The PDK used here is IHP SG13G2 with a modified .lib file: the timing, capacitance and power values were changed, while the .lef, .gds and wire RC files are unchanged. All results below are for the modified .lib, and differ from what the original PDK gives.

## src/rtl/gate_bank_if.sv

```systemverilog
// Pin bundle for gate_bank_core: switch operands and pushbuttons in, LED/mode/display out.
// slave is the core's view, master is the board/driver side.
interface gate_bank_if #(
   parameter int CH = 4
);
   logic [CH-1:0] a;
   logic [CH-1:0] b;
   logic          key_next_n;
   logic          key_prev_n;
   logic          key_hold_n;
   logic [CH-1:0] y;
   logic [2:0]    mode;
   logic          held;
   logic [6:0]    hex;

   modport slave (
      input  a, b, key_next_n, key_prev_n, key_hold_n,
      output y, mode, held, hex
   );

   modport master (
      output a, b, key_next_n, key_prev_n, key_hold_n,
      input  y, mode, held, hex
   );
endinterface

```

## src/rtl/gate_bank_core.sv

```systemverilog
// Bitwise gate bank: synchronized switch operands, pushbutton mode select and output freeze.
// Define GATE_BANK_HEX_EN to compile the seven-segment mode decoder; otherwise hex is blank.
module gate_bank_core #(
   parameter int CH          = 4,
   parameter int SYNC_STAGES = 2
) (
   input logic        clk,
   input logic        reset_n,
   gate_bank_if.slave bus
);
   typedef enum logic [2:0] {
      M_BUF, M_INV, M_AND, M_OR, M_NAND, M_NOR, M_XOR, M_XNOR
   } gate_mode_t;

   logic [CH-1:0]        r_a_sync   [SYNC_STAGES];
   logic [CH-1:0]        r_b_sync   [SYNC_STAGES];
   logic [2:0]           r_key_sync [SYNC_STAGES];
   logic [2:0]           r_key_prev;
   logic [SYNC_STAGES:0] r_arm;
   gate_mode_t           r_mode;
   logic                 r_held;
   logic [CH-1:0]        r_y;

   gate_mode_t    w_mode_nxt;
   logic [2:0]    w_key_pin;
   logic [2:0]    w_key_s;
   logic [2:0]    w_press;
   logic [CH-1:0] w_a_s;
   logic [CH-1:0] w_b_s;

   function automatic logic [CH-1:0] f_gate(input gate_mode_t m,
                                            input logic [CH-1:0] a,
                                            input logic [CH-1:0] b);
      case (m)
         M_BUF:   f_gate = a;
         M_INV:   f_gate = ~a;
         M_AND:   f_gate = a & b;
         M_OR:    f_gate = a | b;
         M_NAND:  f_gate = ~(a & b);
         M_NOR:   f_gate = ~(a | b);
         M_XOR:   f_gate = a ^ b;
         default: f_gate = ~(a ^ b);
      endcase
   endfunction

   // Key bit order: [0] next, [1] prev, [2] hold.
   assign w_key_pin = {bus.key_hold_n, bus.key_prev_n, bus.key_next_n};
   assign w_key_s   = r_key_sync[SYNC_STAGES-1];
   assign w_a_s     = r_a_sync[SYNC_STAGES-1];
   assign w_b_s     = r_b_sync[SYNC_STAGES-1];

   // r_arm marks when both the sync output and the edge flop hold real pin samples, so a
   // key already down at reset release is seen as low/low and never as a falling edge.
   assign w_press = {3{r_arm[SYNC_STAGES]}} & r_key_prev & ~w_key_s;

   always_ff @(posedge clk or negedge reset_n) begin
      if (!reset_n) begin
         for (int i = 0; i < SYNC_STAGES; i++) begin
            r_a_sync[i]   <= '0;
            r_b_sync[i]   <= '0;
            r_key_sync[i] <= '1;
         end
         r_key_prev <= '1;
         r_arm      <= '0;
      end else begin
         r_a_sync[0]   <= bus.a;
         r_b_sync[0]   <= bus.b;
         r_key_sync[0] <= w_key_pin;
         for (int i = 1; i < SYNC_STAGES; i++) begin
            r_a_sync[i]   <= r_a_sync[i-1];
            r_b_sync[i]   <= r_b_sync[i-1];
            r_key_sync[i] <= r_key_sync[i-1];
         end
         r_key_prev <= w_key_s;
         r_arm      <= {r_arm[SYNC_STAGES-1:0], 1'b1};
      end
   end

   always_comb begin
      w_mode_nxt = r_mode;
      case ({w_press[0], w_press[1]})
         2'b10:   w_mode_nxt = gate_mode_t'(r_mode + 3'd1);
         2'b01:   w_mode_nxt = gate_mode_t'(r_mode - 3'd1);
         default: w_mode_nxt = r_mode;
      endcase
   end

   always_ff @(posedge clk or negedge reset_n) begin
      if (!reset_n) begin
         r_mode <= M_BUF;
         r_held <= 1'b0;
         r_y    <= '0;
      end else begin
         r_mode <= w_mode_nxt;
         r_held <= r_held ^ w_press[2];
         if (!r_held) begin
            r_y <= f_gate(r_mode, w_a_s, w_b_s);
         end
      end
   end

   assign bus.y    = r_y;
   assign bus.mode = r_mode;
   assign bus.held = r_held;

`ifdef GATE_BANK_HEX_EN
   function automatic logic [6:0] f_hex(input gate_mode_t m);
      case (m)
         M_BUF:   f_hex = 7'b1000000;
         M_INV:   f_hex = 7'b1111001;
         M_AND:   f_hex = 7'b0100100;
         M_OR:    f_hex = 7'b0110000;
         M_NAND:  f_hex = 7'b0011001;
         M_NOR:   f_hex = 7'b0010010;
         M_XOR:   f_hex = 7'b0000010;
         default: f_hex = 7'b1111000;
      endcase
   endfunction

   assign bus.hex = f_hex(r_mode);
`else
   assign bus.hex = 7'b1111111;
`endif
endmodule

```

## src/flat_wrapper.sv

```systemverilog
// flat-port wrapper written by rule: the top's interface ports become plain ports
module gate_bank_core_flat 
#(
   parameter int CH          = 4,
   parameter int SYNC_STAGES = 2
)
  (clk, reset_n, bus_a, bus_b, bus_key_next_n, bus_key_prev_n, bus_key_hold_n, bus_y, bus_mode, bus_held, bus_hex);
  gate_bank_if #(.CH(CH)) bus_i ();
  input logic clk;
  input logic reset_n;
  input wire logic [$bits(bus_i.a)-1:0] bus_a;
  input wire logic [$bits(bus_i.b)-1:0] bus_b;
  input wire logic [$bits(bus_i.key_next_n)-1:0] bus_key_next_n;
  input wire logic [$bits(bus_i.key_prev_n)-1:0] bus_key_prev_n;
  input wire logic [$bits(bus_i.key_hold_n)-1:0] bus_key_hold_n;
  output wire logic [$bits(bus_i.y)-1:0] bus_y;
  output wire logic [$bits(bus_i.mode)-1:0] bus_mode;
  output wire logic [$bits(bus_i.held)-1:0] bus_held;
  output wire logic [$bits(bus_i.hex)-1:0] bus_hex;
  assign bus_i.a = bus_a;
  assign bus_i.b = bus_b;
  assign bus_i.key_next_n = bus_key_next_n;
  assign bus_i.key_prev_n = bus_key_prev_n;
  assign bus_i.key_hold_n = bus_key_hold_n;
  assign bus_y = bus_i.y;
  assign bus_mode = bus_i.mode;
  assign bus_held = bus_i.held;
  assign bus_hex = bus_i.hex;
  gate_bank_core #(.CH(CH), .SYNC_STAGES(SYNC_STAGES)) u_core (.clk(clk), .reset_n(reset_n), .bus(bus_i));
endmodule
```

## config.mk

```make
export PLATFORM = ihp-sg13g2
export DESIGN_NAME = gate_bank_core_flat
export DESIGN_NICKNAME = d
export VERILOG_FILES = /design/src/rtl/gate_bank_if.sv /design/src/rtl/gate_bank_core.sv /design/src/flat_wrapper.sv
export SDC_FILE = /design/constraint.sdc
export NUM_CORES = 1
export LEC_CHECK = 0
export ABC_CLOCK_PERIOD_IN_PS = 1200
export BUFFER_PORTS_ARGS = -buffer_cell sg13g2_buf_2
export CAP_MARGIN = 15
export CORE_MARGIN = 20
export CORE_UTILIZATION = 55
export CTS_BUF_LIST = sg13g2_buf_8
export CTS_CLUSTER_SIZE = 8
export DETAILED_ROUTE_END_ITERATION = 10
export HOLD_SLACK_MARGIN = 0.03
export LIB_FILES = /design/modified/sg13g2_stdcell_typ_1p20V_25C.lib
export PLACE_DENSITY = 0.79
export SYNTH_ARGS = -nofsm -noshare
export SYNTH_HDL_FRONTEND = slang
export SYNTH_SLANG_ARGS = --single-unit
```

## constraint.sdc

```tcl
create_clock -name clk -period 1.2 [get_ports clk]
set_clock_uncertainty 0.1 [all_clocks]
set_input_delay 0.12 -clock clk [delete_from_list [all_inputs] [get_ports clk]]
set_output_delay 0.12 -clock clk [all_outputs]
set_load 0.01 [all_outputs]
```

## ihp-sg13g2_excerpts/config.mk

```make
# Some lines of ihp-sg13g2/config.mk
# A value set with ?= is a default, which the design's own settings replace.
export DONT_USE_CELLS += \
sg13g2_lgcp_1 \
sg13g2_sighold \
sg13g2_slgcp_1 \
sg13g2_dfrbp_2
export CORE_MARGIN ?= 17.5
export PLACE_DENSITY ?= 0.65
export MIN_ROUTING_LAYER    ?= Metal2
export MAX_ROUTING_LAYER    ?= Metal5
```

## ihp-sg13g2_excerpts/tech.lef

```lef
# Some lines of ihp-sg13g2/lef/sg13g2_tech.lef
LAYER Metal1
  TYPE ROUTING ;
  DIRECTION HORIZONTAL ;
  PITCH 0.42 ;
  WIDTH 0.16 ;
END Metal1
LAYER Metal2
  TYPE ROUTING ;
  DIRECTION VERTICAL ;
  PITCH 0.48 ;
  WIDTH 0.20 ;
END Metal2
LAYER Metal3
  TYPE ROUTING ;
  DIRECTION HORIZONTAL ;
  PITCH 0.42 ;
  WIDTH 0.20 ;
END Metal3
LAYER Metal4
  TYPE ROUTING ;
  DIRECTION VERTICAL ;
  PITCH 0.48 ;
  WIDTH 0.20 ;
END Metal4
LAYER Metal5
  TYPE ROUTING ;
  DIRECTION HORIZONTAL ;
  PITCH 0.42 ;
  WIDTH 0.20 ;
END Metal5
# Some lines of ihp-sg13g2/lef/sg13g2_stdcell.lef
SITE CoreSite
  CLASS CORE ;
  SIZE 0.48 BY 3.78 ;
END CoreSite
```

## ihp-sg13g2_excerpts/setRC.tcl

```tcl
# Some lines of ihp-sg13g2/setRC.tcl
# Resistance in kohm and capacitance in pF, per um of wire. Final timing uses extracted values instead.
set_layer_rc -layer Metal2 -resistance 2.53519E-03 -capacitance 1.69121E-04
set_layer_rc -layer Metal3 -resistance 1.54329E-03 -capacitance 1.82832E-04
set_layer_rc -layer Metal4 -resistance 6.31424E-04 -capacitance 1.66454E-04
set_layer_rc -layer Metal5 -resistance 6.84051E-04 -capacitance 8.57431E-05
set_wire_rc -signal -resistance 2.07259E-03 -capacitance 1.73072E-04
set_wire_rc -clock -resistance 2.48603E-03 -capacitance 1.44812E-04
```

## ihp-sg13g2_excerpts/modified/cells.lib

```liberty
/* modified .lib: these are not the original PDK's values */
/* An excerpt, not the whole library; the values are the modified ones that the flow read. It holds,
   for a selection of cell families, the type with the most total area after synthesis of the first
   run. Some cells of the worst setup path after synthesis of the first run are included. Delay
   tables are given for some arcs of that path, cut to the rows and columns near its slews and
   loads. Where several tables fit an arc's edges, the slowest sets its delay; tables that set no
   delay on this path are left out. The other tables are samples, cut to their first index points.
   Everything else is left out. */
/* /design/modified/sg13g2_stdcell_typ_1p20V_25C.lib (modified) */
library (sg13g2_stdcell_typ_1p20V_25C) {
  delay_model : table_lookup;
  capacitive_load_unit (1,pf);
  leakage_power_unit : "1pW";
  time_unit : "1ns";
  voltage_unit : "1V";
  input_threshold_pct_fall : 50;
  input_threshold_pct_rise : 50;
  nom_voltage : 1.2;
  output_threshold_pct_fall : 50;
  output_threshold_pct_rise : 50;
  slew_lower_threshold_pct_fall : 20;
  slew_lower_threshold_pct_rise : 20;
  slew_upper_threshold_pct_fall : 80;
  slew_upper_threshold_pct_rise : 80;
  power_lut_template (POWER_7x7ds1) {
    variable_1 : input_transition_time;
    variable_2 : total_output_net_capacitance;
  }
  lu_table_template (TIMING_DELAY_7x7ds1) {
    variable_1 : input_net_transition;
    variable_2 : total_output_net_capacitance;
  }
  power_lut_template (passive_POWER_7x1ds1) {
    variable_1 : input_transition_time;
  }
  cell (sg13g2_a21o_1) {
    area : 12.7008;
    pin (X) {
      direction : "output";
      function : "((A1*A2)+B1)";
      timing () {
        related_pin : "A2";
        timing_sense : positive_unate;
        timing_type : combinational;
        when : "!B1";
        cell_rise (TIMING_DELAY_7x7ds1) {
          index_1 ("0.0966, 0.174");
          index_2 ("0.001, 0.0234");
          values ( \
            "0.0978661, 0.156805", \
            "0.118002, 0.17785" \
          );
        }
      }
    }
    pin (A1) {
      direction : "input";
      capacitance : 0.00334262;
    }
    pin (A2) {
      direction : "input";
      capacitance : 0.00345303;
    }
    pin (B1) {
      direction : "input";
      capacitance : 0.0032369;
    }
  }
  cell (sg13g2_a21oi_1) {
    area : 9.072;
    cell_leakage_power : 58.3833;
    pin (Y) {
      direction : "output";
      function : "!((A1*A2)+B1)";
    }
    pin (A1) {
      direction : "input";
      capacitance : 0.00370712;
    }
    pin (A2) {
      direction : "input";
      capacitance : 0.00375087;
    }
    pin (B1) {
      direction : "input";
      capacitance : 0.0035403;
    }
  }
  cell (sg13g2_a221oi_1) {
    area : 14.5152;
    pin (Y) {
      direction : "output";
      function : "!((A1*A2)+(B1*B2)+C1)";
      timing () {
        related_pin : "C1";
        timing_sense : negative_unate;
        timing_type : combinational;
        when : "(!A1 * !A2 * B1 * !B2)";
        cell_fall (TIMING_DELAY_7x7ds1) {
          index_1 ("0.0186, 0.0966");
          index_2 ("0.001, 0.0234");
          values ( \
            "0.0208879, 0.0636271", \
            "0.0417043, 0.102291" \
          );
        }
      }
    }
    pin (A1) {
      direction : "input";
      capacitance : 0.00364886;
    }
    pin (A2) {
      direction : "input";
      capacitance : 0.00369304;
    }
    pin (B1) {
      direction : "input";
      capacitance : 0.00359717;
    }
    pin (B2) {
      direction : "input";
      capacitance : 0.00371533;
    }
    pin (C1) {
      direction : "input";
      capacitance : 0.00351276;
    }
  }
  cell (sg13g2_and2_1) {
    area : 9.072;
    cell_leakage_power : 86.6943;
    pin (X) {
      direction : "output";
      function : "(A*B)";
      timing () {
        related_pin : "A";
        timing_sense : positive_unate;
        timing_type : combinational;
        cell_rise (TIMING_DELAY_7x7ds1) {
          index_1 ("0.0186, 0.0966");
          index_2 ("0.001, 0.0234, 0.039");
          values ( \
            "0.078894, 0.160748, 0.212754", \
            "0.1172, 0.200212, 0.252128" \
          );
        }
      }
    }
    pin (A) {
      direction : "input";
      capacitance : 0.00289852;
    }
    pin (B) {
      direction : "input";
      capacitance : 0.00289118;
    }
  }
  cell (sg13g2_buf_1) {
    area : 7.2576;
    cell_leakage_power : 66.1902;
    pin (X) {
      direction : "output";
      function : "A";
    }
    pin (A) {
      direction : "input";
      capacitance : 0.00242183;
    }
  }
  cell (sg13g2_buf_8) {
    area : 23.5872;
    pin (X) {
      direction : "output";
      function : "A";
      timing () {
        related_pin : "A";
        timing_sense : positive_unate;
        timing_type : combinational;
        cell_rise (TIMING_DELAY_7x7ds1) {
          index_1 ("0.0966, 0.174, 0.3294");
          index_2 ("0.001, 0.1872, 0.312");
          values ( \
            "0.113351, 0.202911, 0.25581", \
            "0.143114, 0.23505, 0.287835", \
            "0.186151, 0.283487, 0.335845" \
          );
        }
      }
    }
    pin (A) {
      direction : "input";
      capacitance : 0.00916538;
    }
  }
  cell (sg13g2_dfrbpq_1) {
    area : 48.9888;
    cell_leakage_power : 316.52;
    pin (Q) {
      direction : "output";
      function : "IQ";
      timing () {
        related_pin : "CLK";
        timing_sense : non_unate;
        timing_type : rising_edge;
        cell_rise (TIMING_DELAY_7x7ds1) {
          index_1 ("0.0186, 0.0966");
          index_2 ("0.001, 0.0234");
          values ( \
            "0.173506, 0.245927", \
            "0.21521, 0.288269" \
          );
        }
      }
    }
    pin (CLK) {
      direction : "input";
      capacitance : 0.00307434;
      internal_power () {
        rise_power (passive_POWER_7x1ds1) {
          index_1 ("0.0186, 0.0966");
          values ( \
            "0.00972118, 0.00938124" \
          );
        }
      }
    }
    pin (D) {
      direction : "input";
      capacitance : 0.00157578;
    }
    pin (RESET_B) {
      direction : "input";
      capacitance : 0.00564619;
    }
    ff (IQ,IQN) {
      clear : "RESET_B'";
      clocked_on : "CLK";
      next_state : "D";
    }
  }
  cell (sg13g2_inv_1) {
    area : 5.4432;
    cell_leakage_power : 50.4026;
    pin (Y) {
      direction : "output";
      function : "!(A)";
      timing () {
        related_pin : "A";
        timing_sense : negative_unate;
        timing_type : combinational;
        cell_rise (TIMING_DELAY_7x7ds1) {
          index_1 ("0.0186, 0.0966");
          index_2 ("0.001, 0.0234, 0.039");
          values ( \
            "0.0220042, 0.0908397, 0.137107", \
            "0.0426217, 0.136296, 0.184406" \
          );
        }
      }
    }
    pin (A) {
      direction : "input";
      capacitance : 0.00352696;
    }
  }
  cell (sg13g2_mux2_1) {
    area : 18.144;
    cell_leakage_power : 100.999;
    pin (X) {
      direction : "output";
      function : "(!S*A0)+(S*A1)";
      timing () {
        related_pin : "A0";
        timing_sense : positive_unate;
        timing_type : combinational;
        cell_rise (TIMING_DELAY_7x7ds1) {
          index_1 ("0.0186, 0.0966");
          index_2 ("0.001, 0.0234");
          values ( \
            "0.0948702, 0.179673", \
            "0.137516, 0.222718" \
          );
        }
      }
    }
    pin (A0) {
      direction : "input";
      capacitance : 0.00308641;
    }
    pin (A1) {
      direction : "input";
      capacitance : 0.00320192;
    }
    pin (S) {
      direction : "input";
      capacitance : 0.00560584;
    }
  }
  cell (sg13g2_nand2_1) {
    area : 7.2576;
    cell_leakage_power : 44.6851;
    pin (Y) {
      direction : "output";
      function : "!(A*B)";
      timing () {
        related_pin : "A";
        timing_sense : negative_unate;
        timing_type : combinational;
        cell_rise (TIMING_DELAY_7x7ds1) {
          index_1 ("0.0186, 0.0966, 0.174");
          index_2 ("0.001, 0.0234");
          values ( \
            "0.0218093, 0.0833859", \
            "0.0419574, 0.124332", \
            "0.0520121, 0.156776" \
          );
        }
      }
    }
    pin (A) {
      direction : "input";
      capacitance : 0.00320338;
    }
    pin (B) {
      direction : "input";
      capacitance : 0.00330571;
    }
  }
  cell (sg13g2_nor2_1) {
    area : 7.2576;
    cell_leakage_power : 62.1926;
    pin (Y) {
      direction : "output";
      function : "!(A+B)";
      internal_power () {
        related_pin : "B";
        rise_power (POWER_7x7ds1) {
          index_1 ("0.0186, 0.0966, 0.174");
          index_2 ("0.001, 0.0234, 0.039");
          values ( \
            "0.00126675, 0.00150368, 0.0015051", \
            "0.00121944, 0.00136004, 0.00138018", \
            "0.00130683, 0.0013475, 0.00135829" \
          );
        }
      }
    }
    pin (A) {
      direction : "input";
      capacitance : 0.00294946;
    }
    pin (B) {
      direction : "input";
      capacitance : 0.00283149;
    }
  }
  cell (sg13g2_nor2b_1) {
    area : 9.072;
    pin (Y) {
      direction : "output";
      function : "!(A+!B_N)";
      timing () {
        related_pin : "B_N";
        timing_sense : positive_unate;
        timing_type : combinational;
        cell_rise (TIMING_DELAY_7x7ds1) {
          index_1 ("0.0186, 0.0966");
          index_2 ("0.001, 0.0234");
          values ( \
            "0.061107, 0.172719", \
            "0.0896146, 0.201437" \
          );
        }
      }
    }
    pin (A) {
      direction : "input";
      capacitance : 0.00283578;
    }
    pin (B_N) {
      direction : "input";
      capacitance : 0.00219795;
    }
  }
  cell (sg13g2_o21ai_1) {
    area : 9.072;
    cell_leakage_power : 53.1888;
    pin (Y) {
      direction : "output";
      function : "!((A1+A2)*B1)";
      timing () {
        related_pin : "A1";
        timing_sense : negative_unate;
        timing_type : combinational;
        cell_rise (TIMING_DELAY_7x7ds1) {
          index_1 ("0.0186, 0.0966");
          index_2 ("0.001, 0.0234");
          values ( \
            "0.0741941, 0.248226", \
            "0.105837, 0.284196" \
          );
        }
      }
    }
    pin (A1) {
      direction : "input";
      capacitance : 0.00323669;
    }
    pin (A2) {
      direction : "input";
      capacitance : 0.00320698;
    }
    pin (B1) {
      direction : "input";
      capacitance : 0.00308124;
    }
  }
  cell (sg13g2_tiehi) {
    area : 7.2576;
    cell_leakage_power : 26.7104;
    pin (L_HI) {
      direction : "output";
      function : "1";
    }
  }
  cell (sg13g2_xnor2_1) {
    area : 14.5152;
    cell_leakage_power : 107.122;
    pin (Y) {
      direction : "output";
      function : "!(A^B)";
      timing () {
        related_pin : "A";
        timing_sense : non_unate;
        timing_type : combinational;
        cell_rise (TIMING_DELAY_7x7ds1) {
          index_1 ("0.0186, 0.0966, 0.174");
          index_2 ("0.001, 0.0234");
          values ( \
            "0.0614676, 0.210649", \
            "0.0925897, 0.246999", \
            "0.111923, 0.278395" \
          );
        }
      }
      internal_power () {
        related_pin : "B";
        rise_power (POWER_7x7ds1) {
          index_1 ("0.0186, 0.0966, 0.174");
          index_2 ("0.001, 0.0234, 0.039");
          values ( \
            "0.00509098, 0.00506982, 0.00495432", \
            "0.00487518, 0.00497608, 0.00495156", \
            "0.00487875, 0.004985, 0.0049498" \
          );
        }
      }
    }
    pin (A) {
      direction : "input";
      capacitance : 0.00573423;
    }
    pin (B) {
      direction : "input";
      capacitance : 0.00519008;
    }
  }
}
```

(results with the modified .lib)
---- Use of the excerpt's cells after synthesis of the first run ----
cells by type
  cell type        count  area of all instances (um2)
  dfrbpq_1         36     1763.6
  xnor2_1          9      130.6
  nor2_1           11     79.8
  a21oi_1          8      72.6
  nand2_1          10     72.6
  a21o_1           5      63.5
  nor2b_1          7      63.5
  o21ai_1          7      63.5
  buf_1            8      58.1
  inv_1            6      32.7
  and2_1           3      27.2
  buf_8            1      23.6
  mux2_1           1      18.1
  a221oi_1         1      14.5
  tiehi            1      7.3
  other types (4)  9      99.6
  all cells        123    2590.8

---- Worst setup path after synthesis of the first run, arc by arc ----
Ideal clock, no wire load.
launch
  path kind ............................... register to register
  clock arrival at the launching flip-flop .. 0.0000 ns
arcs
  cell type  pins      edge in and out  input slew (ns)  load (pF)  arc delay (ns)
  dfrbpq_1   CLK to Q  rise to rise     0.0000           0.0222     0.2318
  buf_8      A to X    rise to rise     0.1092           0.0323     0.1333
  nor2b_1    B_N to Y  rise to rise     0.0405           0.0151     0.1395
  a21o_1     A2 to X   rise to rise     0.1272           0.0036     0.1127
  a221oi_1   C1 to Y   rise to fall     0.0283           0.0034     0.0283
  a21o_1     A2 to X   fall to fall     0.0596           0.0016     0.0985
at the end point
  arrival time ............................ 0.7442 ns
  data required time ...................... 0.9694 ns
  path slack .............................. 0.2252 ns

(results with the modified .lib)
==> results of run 1 <==
how the worst max path moves through the flow:
stage	start	endpoint	slack [ns]	cells past startpoint
after floorplan	u_core.bus.mode[0]	u_core.bus.y[1]	0.23	5
after global placement	u_core.bus.mode[0]	u_core.bus.mode[1]	0.13	4
after detailed placement	u_core.bus.mode[0]	u_core.bus.mode[1]	0.07	4
after CTS	u_core.bus.mode[0]	u_core.bus.mode[1]	0.04	4
after global routing	u_core.bus.mode[0]	u_core.bus.mode[1]	0.04	4
final	u_core.bus.mode[0]	u_core.bus.mode[1]	0.09	4
per-layer routing:
metal / wire, um / up-vias
Metal4: 95 / 0
Metal3: 1550 / 21
Metal1: - / 517
Metal2: 1810 / 381
Metal5: 0 / -
synthesized netlist by cell type:
cell	instances
a22oi_1	4
a21o_1	5
nand2b_1	1
nor2b_1	7
buf_1	8
nand3b_1	3
a21oi_1	8
tiehi	1
inv_1	6
nand2_1	10
mux2_1	1
nor2_1	11
and2_1	3
buf_8	1
buf_2	1
o21ai_1	7
xnor2_1	9
a221oi_1	1
dfrbpq_1	36
sequential cells by signal (all words and copies together), names as in the netlist:
| name | cells |
|---|---|
| u_core.r_key_sync | 3 |
| u_core.r_a_sync | 4 |
| u_core.w_a_s | 4 |
| u_core.r_key_prev | 3 |
| u_core.bus.held | 1 |
| u_core.r_arm | 3 |
| u_core.w_b_s | 4 |
| u_core.bus.mode | 3 |
| u_core.r_b_sync | 4 |
| u_core.w_key_s | 3 |
| u_core.bus.y | 4 |
repair_timing:
action	in CTS	in global routing
endpoints found under the hold margin	11	0
resized for setup	0	1
endpoints found under the setup margin	0	1
hold buffers	11	0
power by group through the flow:
stage | sequential [W] | clock (W) | combinational (W)
after floorplan | 0.00172 | 0 | 0.000397
after global placement | 0.00174 | 0 | 0.000571
after detailed placement | 0.00175 | 0 | 0.000584
after CTS | 0.00174 | 0.000901 | 0.000616
after global routing | 0.00176 | 0.000948 | 0.000687
final | 0.00173 | 0.000882 | 0.000612
kinds of logic (layout without fill, tap and decap cells):
kind of cell | Yosys count | count (layout) | synth area share (%)
flip-flops | 36 | 36 | 68.1
XOR/XNOR | 9 | 9 | 5.04
AO/OA/AOI/OAI | 25 | 25 | 9.94
AND/OR/NAND/NOR | 35 | 35 | 11.2
multiplexers | 1 | 1 | 0.700
other | 1 | 8 | 0.280
buffers and inverters | 16 | 61 | 4.76
cell usage in the layout (no fill, tap or decap):
cell / instances
buf_8: 9
o21ai_1: 7
nor2b_1: 7
xnor2_1: 9
dfrbpq_1: 36
a221oi_1: 1
nand2b_1: 1
tiehi: 8
nand3b_1: 3
and2_1: 3
dlygate4sd3_1: 11
a21oi_1: 8
mux2_1: 1
inv_1: 10
a22oi_1: 4
nor2_1: 11
a21o_1: 5
buf_2: 21
buf_1: 10
nand2_1: 10
area by class of cell:
cell class	instances	share of cell area, %
clock buffers	9	6.58
clock inverters	4	0.675
inverters	6	1.01
multi-input cells	70	21.6
flip-flops and latches	36	54.6
tie cells	8	1.80
repair buffers	42	13.7
through the flow:
step                      hold slack, ns  utilization (%)
final                             0.0845             73.7
after global routing              0.0889             73.7
after CTS                         0.0872             73.7
after detailed placement           0.106             64.2
after global placement             0.105             64.2
after floorplan                   0.0558                -
==> results.cfg, run 1 <==
[run_status]
status = finished clean

[floorplan]
start_util_pct = 59.2
die_x_um = 109
ioPinCount = 28
die_height_um = 109
num_tap_cells = 0
die_area_sq_um = 11800
num_rows = 17
core-area_sq_um = 4380

[place]
dpl_cell_area_sq_um = 2810
dp_cells = 151
port_buffers = 20
dp_slack_ns = 0.0685
gp_congestion = 0.533
hpwl_mm = 2.44

[detailed_routing]
drtIter0Drc = 42
drt_first_pass_iters = 4
drc = 0
vias = 919
wl_mm = 3.46
vias_per_cell = 5.25
ant_nets = 0
wl_per_cell_um = 19.8

[logic_synthesis]
ys_seq_area_share_pct = 68.1
synth_area_leaders = dfrbpq_1, xnor2_1, nor2_1
syn_avg_cell_area_sq_um = 21.1
synth_area_sq_um = 2590
yosysTopAreaCellShare_pct = 68.1
synthCells = 123
ys_types = 19
yosys_warnings = 1
synth_top_area_cell = dfrbpq_1
synth_seq_cells = 36

[worst_setup_path]
crit_chain = buf_2 -> and2_1 -> mux2_1 -> xnor2_1
crit_path_end_kind = flop
r2r_slack_ns = 0.09
critPathMaxFanout = 8
r2r-end = u_core.bus.mode[1]
ff2ff_path_depth = 4
r2r_start = u_core.bus.mode[0]
crit_arrival_ns = 1.08
required_ns = 1.17
path_buf_inv = 1
critPathKind = reg -> reg
cp_top_family = flip-flops
crit_path_start_kind = flop
cp_slowest_cell = dfrbpq_1
cp_slowest_stage_delay_ns = 0.29

[power_and_ir_drop]
power_frac_comb_pct = 19.0
p_seq_share_pct = 53.7
leakagePower_nw = 51.2
finalPower_w = 0.00323
ir_drop_v = 0.00970
p_per_area_nw_per_um2 = 1000
power.switching_w = 0.000775
power.switching_fraction_pct = 24.0
pwr-share-clk_pct = 27.3
internal_power_w = 0.00245

[global_route]
grt_usage_pct = 4.50
grt_max_degree = 9
gr-usage-metal2_pct = 11.4
antenna_found_initial = 0
grt_util_metal4_pct = 0
grt_pass1_wl_mm = 5.67
grtUsagemetal3_pct = 7.11
grt_pass1_vias = 950
grt.overflow.total = 0
grt-busiest-layer = Metal2

[layout]
nets = 186
final_cell_area_sq_um = 3230
regArea_sq_um = 1760
area_delta_synth_final_pct = 24.6
layout.cells.non_filler = 175
drive_above_1_share_pct = 17.1
fillers = 186
antenna_cells = 0
multi_input_area_sq_um = 697

[timing]
rsz0062_at_grt = no
slew_headroom_pct = 90.0
slew_viol_final = 0
setup-violations-final = 0
max_freq_ghz = 0.901
fin_ws_ns = 0.0907
period_minus_slack_ns = 1.11
final.period_utilization_pct = 92.4
tightestPinTransition_ns = 0.252
drv_fanout = 0
hold_viol_final = 0
fin_setup_tns_ns = 0

[clock_tree]
cts.sinks = 36
cts_tree = built
cts_buffers = 9
cts_buffer_depth = 2
clk_latency_ns = 0.21
root_buffer = buf_8
clk_pin_slew_worst_paths_ns = 0.03
postCtsSetupBuffers = 0
h-tree-depth = 3

[job]
maxCapViolations = 0

[min_path]
hold_class = in -> async
(Power assumes the default switching activity.)
==> run 2: changes to the inputs <==
CELL_PAD_IN_SITES_DETAIL_PLACEMENT = 1   (was default)
CELL_PAD_IN_SITES_GLOBAL_PLACEMENT = 2   (was default)
CORE_UTILIZATION = 39   (was 55)
MAX_ROUTING_LAYER = Metal4   (was default)
(results with the modified .lib)
==> run 2 against run 1 <==
Combinational power is 3.6% higher; critical path type unchanged; largest cell class unchanged; non-clock buffer count fell by 3; setup slack worse by 0.033 ns; register-to-register slack lost 0.03 ns; critical endpoint unchanged.
==> results.cfg, run 2 (synthesis results as in run 1) <==
[run_status]
status = finished clean

[timing]
setup-violations-final = 0
fin_ws_ns = 0.0575
slew_viol_final = 0
slew_headroom_pct = 88.1
drv_fanout = 0
max_freq_ghz = 0.875
hold_viol_final = 0
final.period_utilization_pct = 95.2
tightestPinTransition_ns = 0.298
period_minus_slack_ns = 1.14

[clock_tree]
cts_buffers = 9
h-tree-depth = 3
cts_buffer_depth = 2
cts.sinks = 36
clk_pin_slew_worst_paths_ns = 0.03
root_buffer = buf_8
clk_latency_ns = 0.21
cts_tree = built
postCtsSetupBuffers = 0

[power_and_ir_drop]
finalPower_w = 0.00326
ir_drop_v = 0.00652
p_per_area_nw_per_um2 = 1000
leakagePower_nw = 93.4

[worst_setup_path]
crit_chain = buf_2 -> and2_1 -> mux2_1 -> xnor2_1
critPathMaxFanout = 8
cp_top_family = flip-flops
crit_path_end_kind = flop
cp_slowest_cell = dfrbpq_1
ff2ff_path_depth = 4
cp_num_cells = 4
required_ns = 1.17
cp_slowest_stage_delay_ns = 0.30
critPathKind = reg -> reg
path_buf_inv = 1
crit_arrival_ns = 1.12
crit_path_start_kind = flop

[layout]
mostFrequentLayoutCell = dfrbpq_1
nets = 183
fillers = 390
final_cell_area_sq_um = 3250
area_delta_synth_final_pct = 25.4
antenna_cells = 0
final_cell_mix = dfrbpq_1, buf_2, nor2_1, buf_8, dlygate4sd3_1
drive_above_1_share_pct = 19.8

[global_route]
grt_pass1_vias = 1021
grt_usage_pct = 5.76
antenna_found_initial = 0
grt_pass1_wl_mm = 6.32
grt.overflow.total = 0
grt_max_degree = 9

[floorplan]
die_area_sq_um = 14800
ioPinCount = 28
die_x_um = 122
die_height_um = 122
num_rows = 20
num_tap_cells = 0
start_util_pct = 42.2
core-area_sq_um = 6130

[place]
gp_congestion = 0.622
dpl_cell_area_sq_um = 2820
dp_slack_ns = 0.0980
hpwl_mm = 2.80
port_buffers = 20

[detailed_routing]
wl_metal2_mm = 2.20
wl_metal3_mm = 1.63
ant_nets = 0
vias_per_cell = 5.38
highest_layer = Metal4
drtIter0Drc = 69
dr_wl_metal4_um = 87
vias = 925
drc = 0
drt_first_pass_iters = 4
wl_per_cell_um = 22.8
wl_mm = 3.92

[min_path]
hold_class = in -> async

[job]
maxCapViolations = 0
==> run 2: timing repair <==
item                                   4_1_cts  5_1_grt
endpoints found under the hold margin       11        0
hold buffers                                11        0
setup endpoints to repair                    0        2
gates resized for setup                      0        3
==> run 2: final cells by class <==
cell class | instances | area (sq um) | share of cell area [%]
Clock buffer | 9 | 212 | 6.54
Inverter | 6 | 32.7 | 1.01
Multi-Input combinational cell | 70 | 697 | 21.5
Sequential cell | 36 | 1760 | 54.3
Timing Repair Buffer | 39 | 463 | 14.2
Clock inverter | 4 | 21.8 | 0.670
Tie cell | 8 | 58.1 | 1.79
==> run 2: worst reg2reg max path, stage by stage (launching register included) <==
cell      delay, ns
dfrbpq_1       0.30
buf_2          0.22
and2_1         0.15
mux2_1         0.13
xnor2_1        0.10
==> run 2: routing by layer <==
layer,global-route usage [%],up-vias
Metal5,-,-
Metal3,6.31,13
Metal4,0,0
Metal1,-,513
Metal2,10.8,399
==> run 2: path summary, 6_finish.rpt <==
kind / from / to / slack (ns)
setup / recovery: u_core.bus.mode[0] / u_core.bus.mode[1] / 0.06
hold / removal: reset_n / u_core.r_key_sync[4] / 0.11
setup reg to reg: u_core.bus.mode[0] / u_core.bus.mode[1] / 0.06
hold reg to reg: u_core.r_b_sync[7] / u_core.w_b_s[3] / 0.11
max in group asynchronous: reset_n / u_core.r_key_prev[2] / 0.50
min in group clk: u_core.r_b_sync[7] / u_core.w_b_s[3] / 0.11
==> run 2: where the power goes <==
part           switching [W]  total, W  internal (W)
combinational       0.000336  0.000634      0.000299
sequential          0.000130   0.00174       0.00161
clock               0.000327  0.000890      0.000563
==> run 2: stage by stage <==
stage	instances	hold WS [ns]	TNS (ns)	util [%]
CTS	172	0.101	0	52.7
finish	172	0.107	0	53.0
global route	172	0.0986	-0.00564	53.0
detailed placement	148	0.106	0	45.9
global placement	148	0.106	0	45.9
floorplan	130	0.0558	0	-
==> run 3: changes to the inputs <==
PLACE_DENSITY = 0.91   (was 0.79)
(results with the modified .lib)
==> run 3 against run 2 <==
Sequential power about the same; combinational power grew 2%; final cell count grew 1.2%; die area unchanged; count of clock-buffer cells in the layout did not move; critical endpoint unchanged; largest cell class unchanged.
==> results.cfg, run 3 (synthesis results as in run 1) <==
[clock_tree]
clk_pin_slew_worst_paths_ns = 0.04
root_buffer = buf_8
h-tree-depth = 3
cts_buffers = 9
cts.sinks = 36
cts_buffer_depth = 2
cts_tree = built
clk_latency_ns = 0.21

[power_and_ir_drop]
power.switching_w = 0.000823
pwr-share-clk_pct = 27.5
leakagePower_nw = 92.8
power.switching_fraction_pct = 25.0
p_seq_share_pct = 52.8
ir_drop_v = 0.00411
power_frac_comb_pct = 19.7
finalPower_w = 0.00329
internal_power_w = 0.00247
p_per_area_nw_per_um2 = 1020

[global_route]
grt_pass1_vias = 988
gr-usage-metal2_pct = 13.4
antenna_found_initial = 0
grtUsagemetal3_pct = 5.86
grt-busiest-layer = Metal2
grt.overflow.total = 0
grt_usage_pct = 6.38
grt_pass1_wl_mm = 6.90
grt_util_metal4_pct = 0
grt_max_degree = 9

[worst_setup_path]
crit_path_end_kind = flop
path_buf_inv = 1
crit_chain = buf_8 -> and2_1 -> mux2_1 -> xnor2_1
required_ns = 1.17
critPathMaxFanout = 8
critPathKind = reg -> reg
cp_top_family = flip-flops
crit_arrival_ns = 1.06
cp_slowest_cell = dfrbpq_1
cp_slowest_stage_delay_ns = 0.30
crit_path_start_kind = flop

[floorplan]
die_area_sq_um = 14800
start_util_pct = 42.2
ioPinCount = 28
num_rows = 20
die_x_um = 122
die_height_um = 122
core-area_sq_um = 6130
num_tap_cells = 0

[timing]
slew_viol_final = 0
final.period_utilization_pct = 91.4
slew_headroom_pct = 86.4
setup-violations-final = 0
fin_setup_tns_ns = 0
max_freq_ghz = 0.911
rsz0062_at_grt = no
drv_fanout = 0
hold_viol_final = 0
period_minus_slack_ns = 1.10
tightestPinTransition_ns = 0.341

[detailed_routing]
drt_first_pass_iters = 4
wl_per_cell_um = 25.3
wl_metal3_mm = 1.73
wl_metal2_mm = 2.64
drtIter0Drc = 79
vias = 954
vias_per_cell = 5.48
dr_wl_metal4_um = 35
drc = 0
wl_mm = 4.41
ant_nets = 0

[layout]
area_delta_synth_final_pct = 25.0
multi_input_area_sq_um = 697
antenna_cells = 0
mostFrequentLayoutCell = dfrbpq_1
regArea_sq_um = 1760
drive_above_1_share_pct = 18.4
final_core_util_pct = 52.8
nets = 185
fillers = 384
final_cell_mix = dfrbpq_1, buf_2, nor2_1, dlygate4sd3_1

[place]
port_buffers = 20
gp_congestion = 0.633
hpwl_mm = 3.05

[run_status]
status = finished clean

[job]
maxCapViolations = 0

[min_path]
hold_class = in -> async
[run 3: changes by cell type in the layout (fill, tap and decap cells not counted), sizes merged]
cell,delta
buf,+2
[run 3: power by group through the flow]
stage,combinational (W),clock [W],sequential (W)
floorplan,0.000397,0,0.00172
global placement,0.000566,0,0.00174
detailed placement,0.000603,0,0.00175
CTS,0.000629,0.000923,0.00173
global route,0.000723,0.000967,0.00176
finish,0.000648,0.000904,0.00174
[run 3: area by class of cell]
class / count / area share [%]
Sequential cell: 36 / 54.5
Multi-Input combinational cell: 70 / 21.5
Timing Repair Buffer: 41 / 14.0
Clock buffer: 9 / 6.55
Tie cell: 8 / 1.79
Inverter: 6 / 1.01
Clock inverter: 4 / 0.672
[run 3: what timing repair did]
action                                  4_1_cts  5_1_grt
hold buffers                                 11        0
setup buffers                                 0        0
endpoints found under the setup margin        0        2
resized for setup                             0        3
endpoints found under the hold margin        11        0
[run 3: path summary, 6_finish.rpt]
kind	startpoint	endpoint	slack, ns	cells past startpoint
setup reg to reg	u_core.bus.mode[0]	u_core.bus.mode[1]	0.10	4
hold / removal	reset_n	u_core.r_b_sync[5]	0.07	1
max in group asynchronous	reset_n	u_core.bus.held	0.49	2
hold reg to reg	u_core.r_b_sync[5]	u_core.w_b_s[1]	0.11	0
setup / recovery	u_core.bus.mode[0]	u_core.bus.mode[1]	0.10	4
min in group clk	u_core.r_b_sync[5]	u_core.w_b_s[1]	0.11	0
[run 3: through the flow]
step	setup slack [ns]	cell area, sq um	instances	hold WS [ns]
6_report	0.103	3240	174	0.0723
5_1_grt	0.0141	3240	174	0.0741
4_1_cts	0.0685	3220	174	0.0658
3_5_place_dp	0.0971	2810	150	0.106
3_3_place_gp	0.152	2810	150	0.106
2_1_floorplan	0.225	2640	130	0.0558
[run 3: routing by layer]
layer,vias to the layer above,part of all wire [%]
Metal1,521,-
Metal2,427,60
Metal3,6,39
Metal4,0,0.79
Metal5,-,0
[run 3: worst register-to-register path: cells and delay by family, from the launching register on]
family | cells | stage delay (ns)
buf+inv | 1 | 0.16
xor+xnor | 1 | 0.11
mux | 1 | 0.15
flops | 1 | 0.30
simple gates | 1 | 0.13
